<file path="src/rtl/harmonica_rf_pkg.sv">
// Shared sizing and FSM encoding for the operand-fetch / register-file slice.
// Latency: n/a. Backpressure: n/a.
package harmonica_rf_pkg;
  localparam int NUM_LANES  = 8;
  localparam int NUM_WARPS  = 8;
  localparam int NUM_REGS   = 16;
  localparam int DATA_W     = 32;
  localparam int LANE_BUS_W = NUM_LANES * DATA_W;

  typedef enum logic [1:0] {
    ST_IDLE  = 2'd0,
    ST_READ  = 2'd1,
    ST_VALID = 2'd2
  } fetch_state_t;
endpackage

</file>
<file path="src/rtl/rf_port_arbiter.sv">
// Arbitrates the shared register-file warp selector between writeback and operand read.
// Latency: combinational grant. Backpressure: wb_ready drops after STARVE_MAX stalled reads.
module rf_port_arbiter
  import harmonica_rf_pkg::*;
#(
  parameter int LANES      = NUM_LANES,
  parameter int BUS_W      = LANE_BUS_W,
  parameter int WARP_W     = $clog2(NUM_WARPS),
  parameter int REG_W      = $clog2(NUM_REGS),
  parameter int STARVE_MAX = 3
) (
  input  logic              clk,
  input  logic              rst_n,
  input  logic              in_read,
  input  logic [WARP_W-1:0] rd_warp,
  input  logic              wb_valid,
  input  logic [WARP_W-1:0] wb_warp,
  input  logic [REG_W-1:0]  wb_addr,
  input  logic [LANES-1:0]  wb_mask,
  input  logic [BUS_W-1:0]  wb_data,
  output logic              wb_ready,
  output logic              wb_grant,
  output logic              read_go,
  output logic [LANES-1:0]  rf_write_en,
  output logic [REG_W-1:0]  rf_waddr,
  output logic [BUS_W-1:0]  rf_wdata,
  output logic [WARP_W-1:0] rf_warp_selector
);
  localparam int CNT_W = $clog2(STARVE_MAX + 1);

  logic [CNT_W-1:0] stall_cnt;

  // Counts READ cycles lost to writebacks; a successful read restarts the count.
  always_ff @(posedge clk) begin
    if (!rst_n) begin
      stall_cnt <= '0;
    end else if (in_read) begin
      if (wb_grant) stall_cnt <= stall_cnt + CNT_W'(1);
      else          stall_cnt <= '0;
    end
  end

  assign wb_ready = rst_n && (!in_read || (int'(stall_cnt) < STARVE_MAX));
  assign wb_grant = wb_valid && wb_ready;
  assign read_go  = rst_n && in_read && !wb_grant;

  always_comb begin
    rf_write_en      = '0;
    rf_waddr         = '0;
    rf_wdata         = '0;
    rf_warp_selector = '0;
    if (wb_grant) begin
      rf_write_en      = wb_mask;
      rf_waddr         = wb_addr;
      rf_wdata         = wb_data;
      rf_warp_selector = wb_warp;
    end else if (read_go) begin
      rf_warp_selector = rd_warp;
    end
  end
endmodule

</file>
<file path="src/rtl/operand_fetch_ctrl.sv">
// Fetches two source operands per issued warp instruction and holds them for the consumer.
// Latency: operands valid 2 cycles after issue acceptance when no writeback contends. Backpressure: one instruction in flight, iss_ready only in IDLE.
module operand_fetch_ctrl #(
  parameter  int NUM_LANES  = harmonica_rf_pkg::NUM_LANES,
  parameter  int NUM_WARPS  = harmonica_rf_pkg::NUM_WARPS,
  parameter  int NUM_REGS   = harmonica_rf_pkg::NUM_REGS,
  parameter  int DATA_W     = harmonica_rf_pkg::DATA_W,
  parameter  int STARVE_MAX = 3,
  localparam int WARP_W     = $clog2(NUM_WARPS),
  localparam int REG_W      = $clog2(NUM_REGS),
  localparam int BUS_W      = NUM_LANES * DATA_W
) (
  input  logic                 clk,
  input  logic                 rst_n,
  input  logic                 iss_valid,
  output logic                 iss_ready,
  input  logic [WARP_W-1:0]    iss_warp,
  input  logic [REG_W-1:0]     iss_rs1,
  input  logic [REG_W-1:0]     iss_rs2,
  input  logic                 iss_use_rs2,
  input  logic [NUM_LANES-1:0] iss_mask,
  input  logic                 wb_valid,
  output logic                 wb_ready,
  input  logic [WARP_W-1:0]    wb_warp,
  input  logic [REG_W-1:0]     wb_addr,
  input  logic [NUM_LANES-1:0] wb_mask,
  input  logic [BUS_W-1:0]     wb_data,
  output logic [NUM_LANES-1:0] rf_read_en_0,
  output logic [NUM_LANES-1:0] rf_read_en_1,
  output logic [REG_W-1:0]     rf_raddr_0,
  output logic [REG_W-1:0]     rf_raddr_1,
  output logic [NUM_LANES-1:0] rf_write_en,
  output logic [REG_W-1:0]     rf_waddr,
  output logic [BUS_W-1:0]     rf_wdata,
  output logic [WARP_W-1:0]    rf_warp_selector,
  input  logic [BUS_W-1:0]     rf_rdata_0,
  input  logic [BUS_W-1:0]     rf_rdata_1,
  output logic                 op_valid,
  input  logic                 op_ready,
  output logic [WARP_W-1:0]    op_warp,
  output logic [NUM_LANES-1:0] op_mask,
  output logic [BUS_W-1:0]     op_a,
  output logic [BUS_W-1:0]     op_b
);
  import harmonica_rf_pkg::*;

  fetch_state_t         state, state_nxt;
  logic [WARP_W-1:0]    lat_warp;
  logic [REG_W-1:0]     lat_rs1, lat_rs2;
  logic                 lat_use_rs2;
  logic [NUM_LANES-1:0] lat_mask;
  logic                 read_go, wb_grant, fwd_a, fwd_b;
  logic [BUS_W-1:0]     rd_lanes, wb_lanes;

  rf_port_arbiter #(
    .LANES(NUM_LANES), .BUS_W(BUS_W), .WARP_W(WARP_W), .REG_W(REG_W), .STARVE_MAX(STARVE_MAX)
  ) u_arb (
    .clk(clk), .rst_n(rst_n), .in_read(state == ST_READ), .rd_warp(lat_warp),
    .wb_valid(wb_valid), .wb_warp(wb_warp), .wb_addr(wb_addr), .wb_mask(wb_mask), .wb_data(wb_data),
    .wb_ready(wb_ready), .wb_grant(wb_grant), .read_go(read_go),
    .rf_write_en(rf_write_en), .rf_waddr(rf_waddr), .rf_wdata(rf_wdata),
    .rf_warp_selector(rf_warp_selector)
  );

  always_comb begin
    rd_lanes = '0;
    wb_lanes = '0;
    for (int i = 0; i < NUM_LANES; i++) begin
      rd_lanes[i*DATA_W +: DATA_W] = {DATA_W{lat_mask[i]}};
      wb_lanes[i*DATA_W +: DATA_W] = {DATA_W{wb_mask[i]}};
    end
  end

  // Held operands track writebacks to their own warp/register so they never go stale.
  assign fwd_a = wb_grant && (state == ST_VALID) && (wb_warp == lat_warp) && (wb_addr == lat_rs1);
  assign fwd_b = wb_grant && (state == ST_VALID) && (wb_warp == lat_warp) && lat_use_rs2
                 && (wb_addr == lat_rs2);

  always_ff @(posedge clk) begin
    if (!rst_n) state <= ST_IDLE;
    else        state <= state_nxt;
  end

  always_comb begin
    state_nxt = state;
    case (state)
      ST_IDLE:  if (iss_valid && iss_ready) state_nxt = ST_READ;
      ST_READ:  if (read_go) state_nxt = ST_VALID;
      ST_VALID: if (op_ready) state_nxt = ST_IDLE;
      default:  state_nxt = ST_IDLE;
    endcase
  end

  always_comb begin
    iss_ready    = 1'b0;
    op_valid     = 1'b0;
    rf_read_en_0 = '0;
    rf_read_en_1 = '0;
    rf_raddr_0   = '0;
    rf_raddr_1   = '0;
    case (state)
      ST_IDLE:  iss_ready = rst_n;
      ST_READ: begin
        if (read_go) begin
          rf_read_en_0 = lat_mask;
          rf_raddr_0   = lat_rs1;
          rf_read_en_1 = lat_use_rs2 ? lat_mask : '0;
          rf_raddr_1   = lat_rs2;
        end
      end
      ST_VALID: op_valid = 1'b1;
      default:  ;
    endcase
  end

  always_ff @(posedge clk) begin
    if (!rst_n) begin
      lat_warp    <= '0;
      lat_rs1     <= '0;
      lat_rs2     <= '0;
      lat_use_rs2 <= 1'b0;
      lat_mask    <= '0;
      op_a        <= '0;
      op_b        <= '0;
    end else begin
      if (iss_valid && iss_ready) begin
        lat_warp    <= iss_warp;
        lat_rs1     <= iss_rs1;
        lat_rs2     <= iss_rs2;
        lat_use_rs2 <= iss_use_rs2;
        lat_mask    <= iss_mask;
      end
      if (read_go) begin
        op_a <= rf_rdata_0 & rd_lanes;
        op_b <= lat_use_rs2 ? (rf_rdata_1 & rd_lanes) : '0;
      end else begin
        if (fwd_a) op_a <= (op_a & ~wb_lanes) | (wb_data & wb_lanes);
        if (fwd_b) op_b <= (op_b & ~wb_lanes) | (wb_data & wb_lanes);
      end
    end
  end

  assign op_warp = lat_warp;
  assign op_mask = lat_mask;
endmodule

</file>
<file path="config.mk">
export PLATFORM = asap7
export DESIGN_NAME = operand_fetch_ctrl
export DESIGN_NICKNAME = d
export VERILOG_FILES = /design/src/rtl/harmonica_rf_pkg.sv /design/src/rtl/rf_port_arbiter.sv /design/src/rtl/operand_fetch_ctrl.sv
export SDC_FILE = /design/constraint.sdc
export NUM_CORES = 2
export LEC_CHECK = 0
export ABC_AREA = 1
export BUFFER_PORTS_ARGS = -buffer_cell BUFx2_ASAP7_75t_R
export CAP_MARGIN = 5
export CORE_AREA = 2 2 54.1 54.3
export CORNER = BC
export CTS_BUF_LIST = BUFx16f_ASAP7_75t_R
export DETAILED_ROUTE_END_ITERATION = 16
export DIE_AREA = 0 0 56.1 56.3
export PLACE_DENSITY = 0.57
export SETUP_SLACK_MARGIN = 30.0
export SYNTH_ARGS = -nofsm -noshare
export SYNTH_HDL_FRONTEND = slang
export SYNTH_SLANG_ARGS = --single-unit
</file>
<file path="constraint.sdc">
# times in ps, capacitances in fF
create_clock -name clk -period 234 [get_ports clk]
set_input_delay 35.1 -clock clk [delete_from_list [all_inputs] [get_ports clk]]
set_output_delay 35.1 -clock clk [all_outputs]
set_load 10 [all_outputs]
</file>
# Word level (Yosys, flattened, before mapping)
# Index checks and enable logic that the tools add are counted.
[op_classes]
addsub = 1
mul = 0
div_mod_pow = 0
magnitude_cmp = 1
eq_ne = 8
n_shift = 0
n_mux = 26
bitwise_logic = 8
reduce_logical = 17
[ops]
columns = ["cell", "n"]
rows = [
  ["$mux W256", 6],
  ["$and A256 B256 Y256", 5],
  ["$or A256 B256 Y256", 2],
  ["$not A256 Y256", 1],
  ["$mux W8", 6],
  ["$mux W4", 5],
  ["$logic_and A1 B1 Y1", 10],
  ["$eq A4 B4 Y1", 2],
  ["$mux W2", 4],
  ["$mux W3", 2],
  ["$ne A2 B2 Y1 const B", 3],
  ["$pmux W2 S3", 1],
  ["$reduce_bool A2 Y1", 2],
  ["$eq A3 B3 Y1", 1],
  ["$reduce_and A3 Y1", 1],
  ["$add A2 B1 Y2 const B", 1],
  ["$eq A2 B1 Y1 const B", 1],
  ["$eq A2 B2 Y1 const B", 1],
  ["$logic_not A1 Y1", 2],
  ["$logic_not A2 Y1", 1],
  ["$lt A2 B2 Y1 const B", 1],
  ["$mux W1", 2],
  ["$logic_or A1 B1 Y1", 1],
]
[word_totals]
regBits = 536
latchBits = 0
ramBits = 0
mem_bits_ro = 0
output_inout_bits = 821
wordCells = 70
n_memories = 0

# Logic depth before layout (Yosys ltp)
[depth]
word_depth = 11
mapped_depth = 12
mapped_depth_nobuf = 9

# Cells and area by module
# From an unflattened synthesis, not the netlist that was laid out.
[unflattened]
cells_unflattened = 4065
hier_area_um2 = 528.394
[modules_own_cells]
columns = ["mod", "n_inst", "cells_per_inst", "area_per_inst_um2"]
rows = [
  ["operand_fetch_ctrl", 1, 3709, 493.795],
  ["rf_port_arbiter", 1, 356, 34.598],
]

# Worst setup path before layout
# No wires, ideal clock.
[synth_timing]
path_type = "reg-to-output"
from = "register state[0]"
to = "output rf_raddr_0[1]"
arrival_time_ps = 225.3
slack_ps = -26.4
stages_incl_launch_ff = 9
path_cell_list = "DFFHQNx1 > INVx1 > NAND2x1 > OAI21x1 > OAI21x1 > BUFx3 > BUFx2 > BUFx2 > NOR2x1"
[synth_via]
elab_chain_cells = 9
word_cells_on_any_way = 10
cone_classes = "1 x eq/ne; 2 x mux; 7 x reduce/logical"
[synth_rtl]
columns = ["item", "line_no", "text"]
rows = [
  ["start, declared", "operand_fetch_ctrl.sv:47", "fetch_state_t state, state_nxt;"],
  ["start signal, assigned", "operand_fetch_ctrl.sv:81", "else state <= state_nxt;"],
  ["$eq A2 B1 Y1 *", "operand_fetch_ctrl.sv:58, operand_fetch_ctrl.sv:101", ""],
  ["$logic_not A1 Y1", "rf_port_arbiter.sv:43", "assign wb_ready = rst_n && (!in_read || (int'(stall_cnt) < STARVE_MAX));"],
  ["$logic_or A1 B1 Y1", "rf_port_arbiter.sv:43", ""],
  ["$logic_and A1 B1 Y1", "rf_port_arbiter.sv:43", ""],
  ["$logic_and A1 B1 Y1", "rf_port_arbiter.sv:44", "assign wb_grant = wb_valid && wb_ready;"],
  ["$logic_not A1 Y1", "rf_port_arbiter.sv:45", "assign read_go = rst_n && in_read && !wb_grant;"],
  ["$logic_and A1 B1 Y1", "rf_port_arbiter.sv:45", ""],
  ["$mux W4", "operand_fetch_ctrl.sv:104", "if (read_go) begin"],
  ["$mux W4 *", "operand_fetch_ctrl.sv:101", "case (state)"],
  ["end, declared", "operand_fetch_ctrl.sv:30", "output logic [REG_W-1:0] rf_raddr_0,"],
]
# Mark *: on every way between the ends. The rest lies on a longest branch, timed or not.

# Final worst setup path
[layout_timing]
from = "register state[1]"
to = "output rf_wdata[145]"
[layout_via]
elab_chain_cells = 6
[layout_rtl]
columns = ["item", "line_no", "text"]
rows = [
  ["$eq A2 B1 Y1", "operand_fetch_ctrl.sv:58", ".clk(clk), .rst_n(rst_n), .in_read(state == ST_READ), .rd_warp(lat_warp),"],
  ["$logic_not A1 Y1", "rf_port_arbiter.sv:43", ""],
  ["$logic_or A1 B1 Y1", "rf_port_arbiter.sv:43", ""],
  ["$logic_and A1 B1 Y1", "rf_port_arbiter.sv:43", ""],
  ["$logic_and A1 B1 Y1", "rf_port_arbiter.sv:44", ""],
  ["$mux W256", "rf_port_arbiter.sv:52", "if (wb_grant) begin"],
  ["end, declared", "operand_fetch_ctrl.sv:34", "output logic [BUS_W-1:0] rf_wdata,"],
]
# Every way passes these cells.

==> flow_metrics.tcl <==
set metrics [dict create \
    status "finished, violations left" \
    violations "negative setup slack" \
    cp-start-kind "flop" \
    switching_share 0.365 \
    gp_congestion 0.666 \
    final_cell_mix "BUFx2 (2239), NAND2x1 (1258), INVx1 (547)" \
    clkTransAtPathRegs_ps 20 \
    first_global_vias 57700 \
    crit_fanout 6 \
    crit_arrival_ps 287 \
    fin_ws_ps -87.6 \
    grt_setup_unrepaired "yes" \
    grt_max_degree 81 \
    worstHoldStart "wb_data[205]" \
    hold_viol_final 0 \
    via_per_inst 7.47 \
    cp_slowest_cell "DFFHQNx2" \
    core_region_area_mm2 0.00271 \
    p_leak_nw 674 \
    skew_ps 11.1 \
    die_w_um 56.1 \
    die-area_mm2 0.00316 \
    ys_warn_count 1 \
    port_buffers 1628 \
    drc 0 \
    clockRootBuffer "BUFx16f" \
    final_common_cell "BUFx2" \
    worstPathRequired_ps 199 \
    vias 66300 \
    power_frac_comb 0.370 \
    instances_no_fill 8871 \
    ant_nets 0 \
    setup_tns_ps -50073 \
    clock.fmax_mhz 3110 \
    maxSlewHeadroom 0.0871 \
    cts_tree "built" \
    busiest_layer "M2" \
    clk_latency_ps 73 \
    place_inst 7780 \
    gr-usage-m2 0.250 \
    finalNetCount 9074 \
    setup_viol 816 \
    layout-drive-gt1-share 0.470 \
    crit_top_cell "BUFx12f" \
    hold_depth 6 \
    rows 193 \
    worstRegToRegCells 17 \
    start_util 0.235 \
    timing.rr.end "op_a[107]" \
    grt_pass1_wl_mm 43.4 \
    vdd_ir_drop_max_mv 5.59 \
    hp-class "input pin to flop" \
    wl_mm 33.1 \
    avgSynthCellArea_um2 0.114 \
    ys_seq_area_frac 0.245 \
    timing.rr.start "state[1]" \
    cts_buffers 34 \
    report.final.slew_viol_count 0 \
    p_per_area_mw_per_mm2 11100 \
    syn_area_um2 638 \
    drtPass1Iterations 6 \
    fin_crit_ps 322 \
    synthToLayoutAreaGrowth_pct 45.9 \
    max_cap_violations 0 \
    use_m4 0.0627 \
    use_m3 0.221 \
    slowest_delay_ps 44 \
    drtIter0Drc 1177 \
    hpwl_mm 27.1 \
    htreeDepth 2 \
    reg2reg_slack_ps -81 \
    p_int_w 0.00657 \
    worstHoldEndpoint "op_b[205]" \
    cts_sinks 536 \
    postLayoutCoreUtil 0.344 \
    diodes 0 \
    power_switching_w 0.00378 \
    sequentialPowerShare 0.344 \
    crit_chain "INVx2 > NOR2x1 > AOI21x1 > BUFx6f > BUFx24 > BUFx12f > BUFx12f > BUFx12f > AND3x1 > BUFx6f" \
    crit_type "flop to primary output" \
    clock_path_buffers 3 \
    syn_inst 5614 \
    gr-total-overflow 0 \
    synth_cell_types 22 \
    syn_nets 6422 \
    p_clk_frac 0.286 \
    track_usage 0.118 \
    die_h_um 56.3 \
    worst_slew_pin_slew_ps 292 \
    endpoint_kind "primary output" \
    routedWlPerCell_um 3.73 \
    fin_crit_sh 1.37 \
    ys_ff_latch 536 \
    ios 1629 \
]
## critical path: cells and delay by family (launching register included)
kind | cells | cell delay, ps
buf+inv | 7 | 106
simple gates | 2 | 31
compound gates | 1 | 15
flops | 1 | 44
## flip-flops by register name, summed over array words and instances (netlist names)
name             cells
op_warp              3
op_b               256
lat_use_rs2          1
lat_rs2              4
u_arb.stall_cnt      2
state                2
lat_rs1              4
op_a               256
op_mask              8
## what timing repair did
action	4_1_cts	5_1_grt
endpoints found under the hold margin	524	0
hold buffers	897	0
endpoints found under the setup margin	1250	857
gates resized for setup	728	480
cloned	26	23
setup buffers	55	30
pin swaps	12	48
## synth_stat cells
master	count	area, um2
AND2x2	514	45.0
AND3x1	544	47.6
AO21x1	23	2.01
AO32x1	3	0.350
AOI211x1	1	0.175
AOI21x1	515	60.1
BUFx2	474	34.6
BUFx3	62	5.42
BUFx5	1	0.117
DFFHQNx1	536	156
INVx1	550	24.1
INVx2	9	0.525
NAND2x1	1289	113
NAND2x2	1	0.146
NAND3x1	512	82.1
NOR2x1	46	4.02
NOR3x1	1	0.160
OA211x2	2	0.233
OA21x2	1	0.102
OAI21x1	516	60.2
XNOR2x2	8	1.28
XOR2x2	6	0.962
## how the worst max path moves through the flow
stage	startpoint	to	slack, ps	cells past startpoint
2_1_floorplan	state[0]	op_a[160]	7	10
3_3_place_gp	rst_n	op_b[243]	-33	11
3_5_place_dp	rst_n	op_b[243]	-34	11
4_1_cts	state[1]	rf_wdata[44]	-104	10
5_1_grt	state[1]	rf_wdata[145]	-103	10
6_report	state[1]	rf_wdata[145]	-88	10
## through the flow
stage	instance area (um2)	power, W	setup slack (ps)	hold WS, ps
2_1_floorplan	645	0.00576	6.54	38.7
3_3_place_gp	794	0.00676	-33.1	43.3
3_5_place_dp	794	0.00676	-33.7	43.4
4_1_cts	904	0.0102	-104	0.0420
5_1_grt	931	0.0105	-103	12.1
6_report	931	0.0103	-87.6	16.0
## power groups by stage
stage,logic [W],clock network (W),registers [W]
2_1_floorplan,0.00209,0,0.00367
4_1_cts,0.00364,0.00297,0.00356
5_1_grt,0.00392,0.00307,0.00356
3_3_place_gp,0.00308,0,0.00367
3_5_place_dp,0.00309,0,0.00367
6_report,0.00383,0.00296,0.00356
## routing by layer
layer  vias up  share of wire  routed length, um
M5          38          0.068               2240
M6           8         0.0016                 54
M4        1183           0.16               5130
M3        5827           0.44              14400
M2       36100           0.34              11200
M1       23200              -                  -
M7           -        0.00021                  7
## layout make-up
type | instances | area (um2)
multi-input combinational | 3982 | 428
inverter | 559 | 24.9
timing repair buffer | 3153 | 291
clock inverter | 23 | 2.06
clock buffer | 37 | 11.9
fill | 12400 | 1780
sequential | 536 | 156
tap | 581 | 16.9
## cell families (layout without fill, tap and decap cells)
logic type	Yosys count	in the layout	synth area share
flops	536	536	0.245
xor+xnor	14	14	0.00352
compound gates	1061	1061	0.193
buf+inv	1096	3772	0.101
simple gates	2907	2907	0.457
No activity file was read; power rests on OpenSTA's default activity.
